<file path="src/rtl/xvid_bus_master.sv">
// Xosera 8-bit register bus initiator: splits one 16-bit register access into
// an even-byte then an odd-byte bus cycle with parameterised setup/strobe/hold.
module xvid_bus_master #(
  parameter int SETUP_CYC  = 1,
  parameter int STROBE_CYC = 3,
  parameter int HOLD_CYC   = 1
) (
  input  logic        clk,
  input  logic        reset_i,
  input  logic        req_valid_i,
  output logic        req_ready_o,
  input  logic        req_rnw_i,
  input  logic [3:0]  req_reg_i,
  input  logic [15:0] req_wdata_i,
  output logic        rsp_valid_o,
  output logic [15:0] rsp_rdata_o,
  output logic        bus_cs_n_o,
  output logic        bus_rd_nwr_o,
  output logic [3:0]  bus_reg_num_o,
  output logic        bus_bytesel_o,
  output logic [7:0]  bus_data_o,
  output logic        bus_data_oe_o,
  input  logic [7:0]  bus_data_i
);

  localparam int MAX_SS  = (SETUP_CYC > STROBE_CYC) ? SETUP_CYC : STROBE_CYC;
  localparam int MAX_CYC = (MAX_SS > HOLD_CYC) ? MAX_SS : HOLD_CYC;
  localparam int CW      = $clog2(MAX_CYC + 1);

  typedef enum logic [1:0] {IDLE, SETUP, STROBE, HOLD} state_t;

  state_t          state_q, state_d;
  logic [CW-1:0]   cnt_q, cnt_d;
  logic            byte_q, byte_d;
  logic            accept, sample, finish;

  logic            rnw_q;
  logic [3:0]      reg_q;
  logic [15:0]     wdata_q;
  logic [7:0]      even_q, odd_q;
  logic            rsp_valid_q;
  logic [15:0]     rdata_q;

  always_ff @(posedge clk) begin
    if (reset_i) begin
      state_q <= IDLE;
      cnt_q   <= '0;
      byte_q  <= 1'b0;
    end else begin
      state_q <= state_d;
      cnt_q   <= cnt_d;
      byte_q  <= byte_d;
    end
  end

  always_comb begin
    state_d = state_q;
    cnt_d   = cnt_q;
    byte_d  = byte_q;
    accept  = 1'b0;
    sample  = 1'b0;
    finish  = 1'b0;
    case (state_q)
      IDLE: begin
        if (req_valid_i) begin
          accept  = 1'b1;
          state_d = SETUP;
          cnt_d   = CW'(SETUP_CYC - 1);
          byte_d  = 1'b0;
        end
      end
      SETUP: begin
        if (cnt_q == '0) begin
          state_d = STROBE;
          cnt_d   = CW'(STROBE_CYC - 1);
        end else begin
          cnt_d = cnt_q - CW'(1);
        end
      end
      STROBE: begin
        if (cnt_q == '0) begin
          sample  = 1'b1;
          state_d = HOLD;
          cnt_d   = CW'(HOLD_CYC - 1);
        end else begin
          cnt_d = cnt_q - CW'(1);
        end
      end
      HOLD: begin
        if (cnt_q == '0) begin
          if (byte_q) begin
            state_d = IDLE;
            finish  = 1'b1;
          end else begin
            state_d = SETUP;
            byte_d  = 1'b1;
            cnt_d   = CW'(SETUP_CYC - 1);
          end
        end else begin
          cnt_d = cnt_q - CW'(1);
        end
      end
      default: state_d = IDLE;
    endcase
  end

  // Read bytes are staged separately so rsp_rdata_o only changes with rsp_valid_o.
  always_ff @(posedge clk) begin
    if (reset_i) begin
      rnw_q       <= 1'b1;
      reg_q       <= '0;
      wdata_q     <= '0;
      even_q      <= '0;
      odd_q       <= '0;
      rsp_valid_q <= 1'b0;
      rdata_q     <= '0;
    end else begin
      rsp_valid_q <= finish;
      if (accept) begin
        rnw_q   <= req_rnw_i;
        reg_q   <= req_reg_i;
        wdata_q <= req_wdata_i;
      end
      if (sample && rnw_q) begin
        if (byte_q) odd_q  <= bus_data_i;
        else        even_q <= bus_data_i;
      end
      if (finish && rnw_q) rdata_q <= {even_q, odd_q};
    end
  end

  always_comb begin
    req_ready_o   = (state_q == IDLE);
    rsp_valid_o   = rsp_valid_q;
    rsp_rdata_o   = rdata_q;
    bus_cs_n_o    = (state_q != STROBE);
    bus_rd_nwr_o  = (state_q == IDLE) ? 1'b1 : rnw_q;
    bus_reg_num_o = reg_q;
    bus_bytesel_o = byte_q;
    bus_data_o    = byte_q ? wdata_q[7:0] : wdata_q[15:8];
    bus_data_oe_o = (state_q != IDLE) && !rnw_q;
  end

endmodule

</file>
<file path="config.mk">
export PLATFORM = ihp-sg13g2
export DESIGN_NAME = xvid_bus_master
export DESIGN_NICKNAME = d
export VERILOG_FILES = /design/src/rtl/xvid_bus_master.sv
export SDC_FILE = /design/constraint.sdc
export NUM_CORES = 1
export LEC_CHECK = 0
export BUFFER_PORTS_ARGS = -buffer_cell sg13g2_buf_1
export CORE_ASPECT_RATIO = 0.75
export CORE_MARGIN = 25
export CORE_UTILIZATION = 30
export DETAILED_ROUTE_END_ITERATION = 6
export GPL_TIMING_DRIVEN = 0
export PLACE_DENSITY = 0.46
export REMOVE_ABC_BUFFERS = 1
export SLEW_MARGIN = 20
export SYNTH_ARGS = -nofsm -noshare
export SYNTH_HDL_FRONTEND = slang
export SYNTH_SLANG_ARGS = --single-unit
</file>
<file path="constraint.sdc">
create_clock -name clk -period 1.5 [get_ports clk]
set_input_delay 0.3 -clock clk [delete_from_list [all_inputs] [get_ports clk]]
set_output_delay 0.3 -clock clk [all_outputs]
set_load 0.005 [all_outputs]
</file>
==> results of run 1 <==
## layer usage
layer   vias up  GRT usage  routed length, um
Metal2      913      0.119               6090
Metal5        -          0                  0
Metal4        0          0                 20
Metal1     1217          -                  -
Metal3        6     0.0741               4510
## through the flow
stage          setup TNS (ns)  worst slack (ns)  instances
2_1_floorplan           -1.35           -0.0842        297
3_3_place_gp           -26.03            -0.723        362
3_5_place_dp            -6.34            -0.396        396
4_1_cts                     0          0.000862        418
5_1_grt                     0            0.0443        421
6_report                    0             0.128        421
## placed cells by master (no fill, tap or decap), drive strengths merged
cell,synthesis,layout
and2,1,1
a21o,1,1
tiehi,1,59
inv,6,11
dfrbpq,59,59
nand3,24,24
nor2,2,2
nand3b,1,1
nand2,3,3
or2,2,2
buf,21,119
a22oi,2,2
nor4,2,2
nor2b,41,41
a21oi,23,23
and4,1,1
nor3,1,1
nand4,2,2
nand2b,2,2
a221oi,1,1
o21ai,24,24
mux2,40,40
## worst min path at each step
stage / from / end / slack [ns] / depth (start not counted)
global placement: wdata_q[8] / wdata_q[8] / 0.29 / 2
floorplan: wdata_q[10] / wdata_q[10] / 0.28 / 2
detailed placement: wdata_q[8] / wdata_q[8] / 0.30 / 2
global route: req_wdata_i[5] / wdata_q[5] / 0.16 / 3
finish: req_wdata_i[5] / wdata_q[5] / 0.18 / 3
CTS: req_wdata_i[5] / wdata_q[5] / 0.16 / 3
## report_power, final
group | switching [uW] | internal (uW)
Sequential | 28.8 | 2230
Clock | 608 | 1600
Combinational | 210 | 153
## cell usage after synthesis
master / instances / share of area
nand4_1: 2 / 0.0043
dfrbpq_1: 59 / 0.57
a21o_1: 1 / 0.0025
buf_2: 4 / 0.0071
nor4_2: 2 / 0.0086
and2_1: 1 / 0.0018
buf_1: 16 / 0.023
inv_1: 6 / 0.0064
or2_2: 1 / 0.0021
and4_1: 1 / 0.0029
nand2_1: 3 / 0.0043
nand2b_1: 2 / 0.0036
nand3b_1: 1 / 0.0025
nor2_2: 1 / 0.0021
nand3_1: 24 / 0.043
or2_1: 1 / 0.0018
a221oi_1: 1 / 0.0029
a22oi_1: 2 / 0.0043
nor3_1: 1 / 0.0018
nor2_1: 1 / 0.0014
a21oi_1: 23 / 0.041
o21ai_1: 24 / 0.043
nor2b_1: 41 / 0.073
buf_4: 1 / 0.0029
mux2_1: 40 / 0.14
tiehi: 1 / 0.0014
## flip-flops by register name, indices dropped and copies added (netlist names)
signal         cells
odd_q              8
rsp_valid_o        1
cnt_q              2
bus_reg_num_o      4
rsp_rdata_o       16
state_q            2
bus_bytesel_o      1
rnw_q              1
even_q             8
wdata_q           16
## cell type report
class	count	area, um2
Fill cell	1015	9510
Sequential cell	59	2890
Multi-Input combinational cell	173	1980
Timing Repair Buffer	102	787
Clock buffer	17	749
Tie cell	59	428
Inverter	6	38.1
Clock inverter	5	27.2
## cell families (layout without fill, tap and decap cells)
| group | count (synthesis) | after routing | synth area share |
|---|---|---|---|
| compound gates | 51 | 51 | 0.0936 |
| other cells | 1 | 59 | 0.00143 |
| mux | 40 | 40 | 0.143 |
| simple gates | 82 | 82 | 0.153 |
| buf+inv | 27 | 130 | 0.0393 |
| flops | 59 | 59 | 0.569 |
## worst reg2reg max path: cells and delay by family (launching register included)
| family | cells | stage delay (ns) |
|---|---|---|
| multiplexers | 1 | 0.27 |
| buffers and inverters | 1 | 0.16 |
| flip-flops | 1 | 0.24 |
| AND/OR/NAND/NOR | 1 | 0.51 |
## timing repair
action                                  CTS  global route
endpoints found under the setup margin   35            20
cloned                                    0             0
pin swaps                                 2             1
gates resized for setup                  10             4
setup buffers                             2             4
==> flow_summary_export.csv, run 1 <==
group,metric,value,unit
outcome,status,"finished with violations",
outcome,failed_checks,"max-fanout violations",
finish,insertedDiodeCount,0,
critical_path,arrival,1.07,ns
finish,final_core_util,0.421,
critical_path,reg2reg_depth,3,
run,cap_violations,0,
synthesis,ys_seq_area_frac,0.569,
clock_network,clk_latency,0.29,ns
critical_path,cp-endpoint,"req_ready_o",
critical_path,crit_path_max_fanout,8,
critical_path,r2r_setup_slack,0.20,ns
clock_network,path_clk_slew,0.03,ns
critical_path,path_cells,"buf_2, or2_2, buf_4, inv_4, buf_8, buf_1",
drt,post_drt_wl_per_cell,25.2,um
timing,post-route-min-period,1.37,ns
synthesis,ys_seq_elements,59,
clock_network,cts_buffers,17,
critical_path,cp_num_buf_inv,5,
global_routing,grt_pass1_wl,16.5,mm
pwr,peakVddDrop,9.39,mV
critical_path,r2r_start,"bus_bytesel_o",
clock_network,root_buffer,"buf_8",
finish,post-route-cell-area,0.00691,mm2
timing,finalSetupViolCount,0,
clock_network,cts_htree_levels,4,
timing,fin_crit_sh,0.915,
pwr,p_per_area,700,mW/mm2
clock_network,clock_path_buffers,2,
drt,vias,2136,
drt,dr.pass1.iters,4,
hold_path,hold_class,"in2reg",
critical_path,path_depth,6,
timing,max_freq,729,MHz
finish,drive_gt1_frac,0.0760,
global_routing,antenna_found_initial,0,
global_routing,track_usage,0.0471,
drt,ant_nets,0,
critical_path,worstPathRequired,1.20,ns
timing,finClkSkew,0.00499,ns
critical_path,startpoint_type,"flop",
drt,route.detailed.drc,0,
timing,drv_fanout,1,
critical_path,rr_endpoint,"even_q[7]",
global_routing,grt_pass1_vias,2377,
placement,numPortBuffers,65,
placement,dpl-instance-area,0.00605,mm2
critical_path,critPathKind,"reg2out",
clock_network,cts_hold_buf,0,
clock_network,clock-sinks,59,
placement,place_hpwl,8.16,mm
synthesis,ys_warn_count,1,
floorplan,rows,29,
floorplan,dieArea,0.0326,mm2
timing,worstMarginPinSlew,0.577,ns
placement,gp_congestion,0.507,
floorplan,io_pins,66,
timing,rsz0062_at_grt,"no",
critical_path,critPathMaxStageDelay,0.18,ns
timing,drv_slew,0,
synthesis,synth_cell_types,26,
timing,relSlewSlack,0.770,
drt,drtIter0Drc,56,
drt,viasPerCell,5.07,
synthesis,synthCells,260,
floorplan,tap_cells,0,
critical_path,cp_top_family,"buffers and inverters",
synthesis,syn_area,0.00508,mm2
finish,syn_to_final_growth,36.0,%
timing,hold_ws,0.181,ns
pwr,power.leakage,0.631,uW
pwr,power,4830,uW
finish,nets,450,
critical_path,cp-startpoint,"state_q[0]",
floorplan,die_w,200,um
floorplan,core,0.0164,mm2
synthesis,synth_area_per_cell,19.5,um2
critical_path,cpMaxStageDelayCell,"or2_2",
floorplan,start_util,0.309,
drt,finalWirelength,10.6,mm
clock_network,cts_tree,"done",
timing,hold_violations,0,
floorplan,die_y,163,um
global_routing,grt_max_degree,17,
critical_path,worstSetupEndpointType,"output pin",
global_routing,overflow,0,
No activity file was read; power rests on OpenSTA's default activity.
==> run 2, diff against run 1 <==
--- a/config.mk
+++ b/config.mk
@@ -8,10 +8,11 @@
 export BUFFER_PORTS_ARGS = -buffer_cell sg13g2_buf_1
 export CORE_ASPECT_RATIO = 0.75
 export CORE_MARGIN = 25
-export CORE_UTILIZATION = 30
+export CORE_UTILIZATION = 40
+export CTS_CLUSTER_SIZE = 5
 export DETAILED_ROUTE_END_ITERATION = 6
 export GPL_TIMING_DRIVEN = 0
-export PLACE_DENSITY = 0.46
+export PLACE_DENSITY = 0.6
 export REMOVE_ABC_BUFFERS = 1
 export SLEW_MARGIN = 20
 export SYNTH_ARGS = -nofsm -noshare
==> run 2 against run 1 <==
  * The run still ends with max-fanout violations unresolved
  * Sequential share of layout area is 2.2 points higher
  * Largest cell class unchanged
  * Count of clock-buffer cells in the layout did not move
  * Critical path type unchanged
  * Combinational power rose by 2%
  * Cell count down 0.48%
  * Cell area fell by 5.1%
  * Sequential power about the same
  * Clock power shrank 42%
  * Maximum frequency decreased by 2.9%
  * Wire length is 2.7% lower
  * Non-clock buffer count is 2 lower
==> flow_summary_export.csv, run 2 (synthesis gave the netlist of run 1 again) <==
group,metric,value,unit
timing,post-route-min-period,1.41,ns
global_routing,overflow,0,
global_routing,grt_max_degree,17,
global_routing,grt_pass1_wl,16.2,mm
pwr,peakVddDrop,5.40,mV
timing,hold_ws,0.141,ns
floorplan,tap_cells,0,
floorplan,die_y,148,um
global_routing,track_usage,0.0554,
clock_network,cts_buffers,17,
clock_network,clk_latency,0.33,ns
pwr,power.leakage,0.387,uW
drt,vias,2172,
finish,mostFrequentLayoutCells,"buf_1 (91), tiehi (59), dfrbpq_1 (57)",
clock_network,cts_hold_buf,0,
critical_path,worstSetupEndpointType,"output pin",
clock_network,cts_tree,"done",
floorplan,start_util,0.415,
drt,post_drt_wl_per_cell,24.7,um
timing,drv_fanout,1,
run,cap_violations,0,
timing,finClkSkew,0.00694,ns
clock_network,path_clk_slew,0.03,ns
critical_path,worstPathRequired,1.20,ns
floorplan,dieArea,0.0266,mm2
outcome,failed_checks,"max-fanout violations",
drt,viasPerCell,5.18,
pwr,p_per_area,595,mW/mm2
clock_network,clock-sinks,59,
clock_network,cts_htree_levels,4,
drt,drtIter0Drc,112,
floorplan,io_pins,66,
critical_path,critPathKind,"reg2out",
floorplan,die_w,180,um
pwr,power,3900,uW
hold_path,hold_class,"in2reg",
floorplan,core,0.0122,mm2
timing,relSlewSlack,0.757,
outcome,status,"finished with violations",
finish,syn_to_final_growth,29.1,%
placement,gp_congestion,0.473,
finish,insertedDiodeCount,0,
timing,fin_crit_sh,0.942,
drt,finalWirelength,10.3,mm
timing,finalSetupViolCount,0,
clock_network,clock_path_buffers,2,
finish,final_common_cell,"buf_1",
clock_network,root_buffer,"buf_4",
global_routing,antenna_found_initial,0,
timing,worstMarginPinSlew,0.610,ns
global_routing,grt_pass1_vias,2333,
finish,drive_gt1_frac,0.0788,
timing,max_freq,707,MHz
placement,place_hpwl,8.00,mm
timing,drv_slew,0,
critical_path,arrival,1.11,ns
timing,rsz0062_at_grt,"no",
drt,dr.pass1.iters,4,
critical_path,startpoint_type,"flop",
drt,route.detailed.drc,0,
drt,ant_nets,0,
critical_path,crit_path_max_fanout,8,
finish,nets,448,
floorplan,rows,25,
timing,hold_violations,0,
placement,numPortBuffers,65,
## run 2: cell count changes in the layout (fill, tap and decap cells not counted), sizes merged
| cell | delta |
|---|---|
| buf | -2 |
## run 2: worst paths after layout
| path | startpoint | endpoint | slack [ns] | cells after the start |
|---|---|---|---|---|
| setup / recovery | state_q[0] | req_ready_o | 0.09 | 7 |
| setup reg to reg | bus_bytesel_o | rsp_rdata_o[0] | 0.19 | 6 |
| hold / removal | req_wdata_i[9] | wdata_q[9] | 0.14 | 3 |
| hold reg to reg | wdata_q[1] | wdata_q[1] | 0.31 | 2 |
## run 2: metrics by stage
stage               setup TNS (ns)  utilization  std cells  setup slack [ns]  area (um2)
floorplan                    -1.35            -        297           -0.0842        5330
global placement            -22.01        0.474        362            -0.635        5800
detailed placement           -5.48        0.495        397            -0.369        6060
CTS                              0        0.535        420           0.00676        6550
global route                     0        0.535        419           0.00773        6560
finish                           0        0.535        419            0.0865        6560
## run 2: area by class of cell
| class | instances | area (um2) |
|---|---|---|
| tie | 59 | 428 |
| sequential | 59 | 2890 |
| clock inverter | 5 | 27.2 |
| timing repair buffer | 100 | 797 |
| inverter | 6 | 38.1 |
| multi-input combinational | 173 | 1980 |
| clock buffer | 17 | 392 |
| fill | 695 | 5690 |
## run 2: worst max-delay path, cell delays in order (launching register included)
cell	delay, ns
dfrbpq_1	0.18
buf_4	0.09
or2_1	0.10
buf_2	0.10
buf_8	0.10
inv_4	0.05
buf_8	0.08
buf_1	0.08
## run 2: what timing repair did
action / in CTS / in global routing
resized for setup: 14 / 4
endpoints found under the hold margin: 0 / 0
pin swaps: 2 / 0
setup buffers: 2 / 0
setup endpoints to repair: 37 / 22
## run 2: metal layers
metal   vias to the layer above  GRT usage  wire length (um)
Metal3                       24     0.0851              4360
Metal2                      940      0.143              5790
Metal1                     1208          -                 -
Metal5                        -          0                 0
Metal4                        0    0.00119               190
## run 2: report_power, final
part,switching [uW],internal [uW],total [uW]
Sequential,29.0,2230,2260
Combinational,211,159,370
Clock,464,812,1280
Total,704,3200,3900
==> run 3, diff against run 2 <==
--- a/config.mk
+++ b/config.mk
@@ -11,10 +11,9 @@
 export CORE_UTILIZATION = 40
 export CTS_CLUSTER_SIZE = 5
 export DETAILED_ROUTE_END_ITERATION = 6
-export GPL_TIMING_DRIVEN = 0
+export GPL_TIMING_DRIVEN = 1
 export PLACE_DENSITY = 0.6
 export REMOVE_ABC_BUFFERS = 1
-export SLEW_MARGIN = 20
 export SYNTH_ARGS = -nofsm -noshare
 export SYNTH_HDL_FRONTEND = slang
 export SYNTH_SLANG_ARGS = --single-unit
==> run 3 against run 2 <==
  * The run still ends with max-fanout violations unresolved
  * Critical path depth shrank 2
  * Die area is the same
  * Global-route usage shrank 0.42 points
  * Combinational power shrank 13%
  * Worst hold slack lost 0.0045 ns
  * First-iteration DRC count grew 5.4%
  * Cell area shrank 1.1%
  * Non-clock buffer count shrank 4
  * Critical path type unchanged
  * Largest cell class unchanged
==> flow_summary_export.csv, run 3 (synthesis gave the netlist of run 1 again) <==
group,metric,value,unit
outcome,status,"finished with violations",
outcome,failed_checks,"max-fanout violations",
critical_path,critPathKind,"reg2out",
global_routing,grt_pass1_vias,2298,
drt,finalWirelength,9.46,mm
drt,ant_nets,0,
critical_path,worstPathRequired,1.20,ns
drt,wl_metal2,5.43,mm
floorplan,rows,25,
finish,post-route-cell-area,0.00648,mm2
global_routing,track_usage,0.0511,
critical_path,reg2reg_depth,4,
critical_path,worstSetupEndpointType,"output pin",
clock_network,cts_tree,"done",
timing,rsz0062_at_grt,"no",
finish,drive_gt1_frac,0.0771,
timing,relSlewSlack,0.896,
timing,fin_crit_sh,0.937,
run,cap_violations,0,
floorplan,die_y,148,um
clock_network,clock_path_buffers,2,
clock_network,cts_buffers,17,
drt,dr.pass1.iters,4,
placement,gp_congestion,0.474,
critical_path,path_cells,"or2_2, buf_2, nand2b_1, inv_1, buf_1",
global_routing,grt_pass1_wl,14.9,mm
drt,vias,2098,
timing,drv_fanout,1,
timing,worstMarginPinSlew,0.261,ns
pwr,power.leakage,0.384,uW
floorplan,dieArea,0.0266,mm2
clock_network,clk_latency,0.33,ns
floorplan,die_w,180,um
pwr,p_per_area,594,mW/mm2
timing,post-route-min-period,1.40,ns
drt,drtIter0Drc,118,
timing,max_freq,712,MHz
global_routing,overflow,0,
floorplan,tap_cells,0,
clock_network,root_buffer,"buf_4",
hold_path,min_from,"req_wdata_i[8]",
critical_path,cp_num_buf_inv,3,
hold_path,whs_path_depth,3,
placement,dpl-instance-area,0.00604,mm2
timing,finalSetupViolCount,0,
drt,viasPerCell,5.06,
global_routing,grt_max_degree,17,
timing,finalSetupTns,0,ns
finish,final_cells,415,
critical_path,startpoint_type,"flop",
critical_path,critPathMaxStageDelay,0.26,ns
drt,route.detailed.drc,0,
clock_network,path_clk_slew,0.03,ns
hold_path,min_to,"wdata_q[8]",
placement,dpl.cell_count,393,
finish,final_common_cell,"buf_1",
drt,metal3WireLength,3.99,mm
floorplan,io_pins,66,
placement,place_hpwl,7.40,mm
finish,nets,444,
clock_network,cts_hold_buf,0,
finish,mostFrequentLayoutCells,"buf_1 (87), dfrbpq_1 (59), tiehi (59)",
critical_path,r2r_start,"state_q[0]",
finish,syn_to_final_growth,27.7,%
critical_path,cp_top_family,"flip-flops",
timing,hold_violations,0,
clock_network,cts_htree_levels,4,
floorplan,core,0.0122,mm2
critical_path,arrival,1.10,ns
pwr,peakVddDrop,5.71,mV
critical_path,r2r_setup_slack,0.37,ns
finish,insertedDiodeCount,0,
critical_path,rr_endpoint,"odd_q[7]",
timing,finClkSkew,0.00206,ns
timing,drv_slew,0,
finish,final_core_util,0.529,
drt,routed.top_layer,"Metal4",
drt,route.metal4.wl,44,um
placement,numPortBuffers,65,
floorplan,start_util,0.415,
hold_path,hold_class,"in2reg",
clock_network,clock-sinks,59,
drt,post_drt_wl_per_cell,22.8,um
critical_path,crit_path_max_fanout,8,
critical_path,cpMaxStageDelayCell,"dfrbpq_1",
global_routing,antenna_found_initial,0,
-- run 3: repair_timing --
action                     CTS  global route
setup endpoints to repair    1             8
resized for setup            1             6
setup buffers                0             0
pin swaps                    0             1
-- run 3: how the worst max path moves through the flow --
stage / start / slack (ns) / end / depth (start not counted)
floorplan: bus_bytesel_o / -0.08 / rsp_rdata_o[0] / 3
global placement: reset_i / 0.32 / rsp_rdata_o[7] / 5
detailed placement: reset_i / 0.33 / odd_q[7] / 5
CTS: bus_bytesel_o / 0.002 / bus_data_o[3] / 4
global route: state_q[1] / 0.005 / bus_data_oe_o / 5
finish: state_q[1] / 0.1 / bus_data_oe_o / 5
-- run 3: layout make-up --
type | count | area, um2
Tie cell | 59 | 428
Inverter | 6 | 34.5
Fill cell | 725 | 5760
Timing Repair Buffer | 96 | 729
Clock inverter | 5 | 27.2
Sequential cell | 59 | 2890
Multi-Input combinational cell | 173 | 1980
Clock buffer | 17 | 392
-- run 3: worst min-delay path: cells and delay by family --
family / cells / cell delay (ns)
and+or+nand+nor: 1 / 0.03
AOI/OAI and AO/OA: 1 / 0.05
buffers and inverters: 1 / 0.05
-- run 3: routing by layer --
| metal | up-vias | global-route usage |
|---|---|---|
| Metal1 | 1204 | - |
| Metal3 | 13 | 0.0803 |
| Metal5 | - | 0 |
| Metal4 | 0 | 0 |
| Metal2 | 881 | 0.130 |
-- run 3: power breakdown --
group	switching, uW	internal [uW]	total, uW
clock	457	812	1270
sequential	31.2	2230	2260
combinational	188	135	323
-- run 3: per-stage QoR --
stage / worst slack (ns) / hold slack (ns) / total power [uW]
final: 0.0952 / 0.136 / 3850
after detailed placement: 0.331 / 0.297 / 2600
after floorplan: -0.0842 / 0.278 / 2450
after global placement: 0.324 / 0.292 / 2590
after global routing: 0.00502 / 0.116 / 4020
after CTS: 0.00200 / 0.125 / 3880
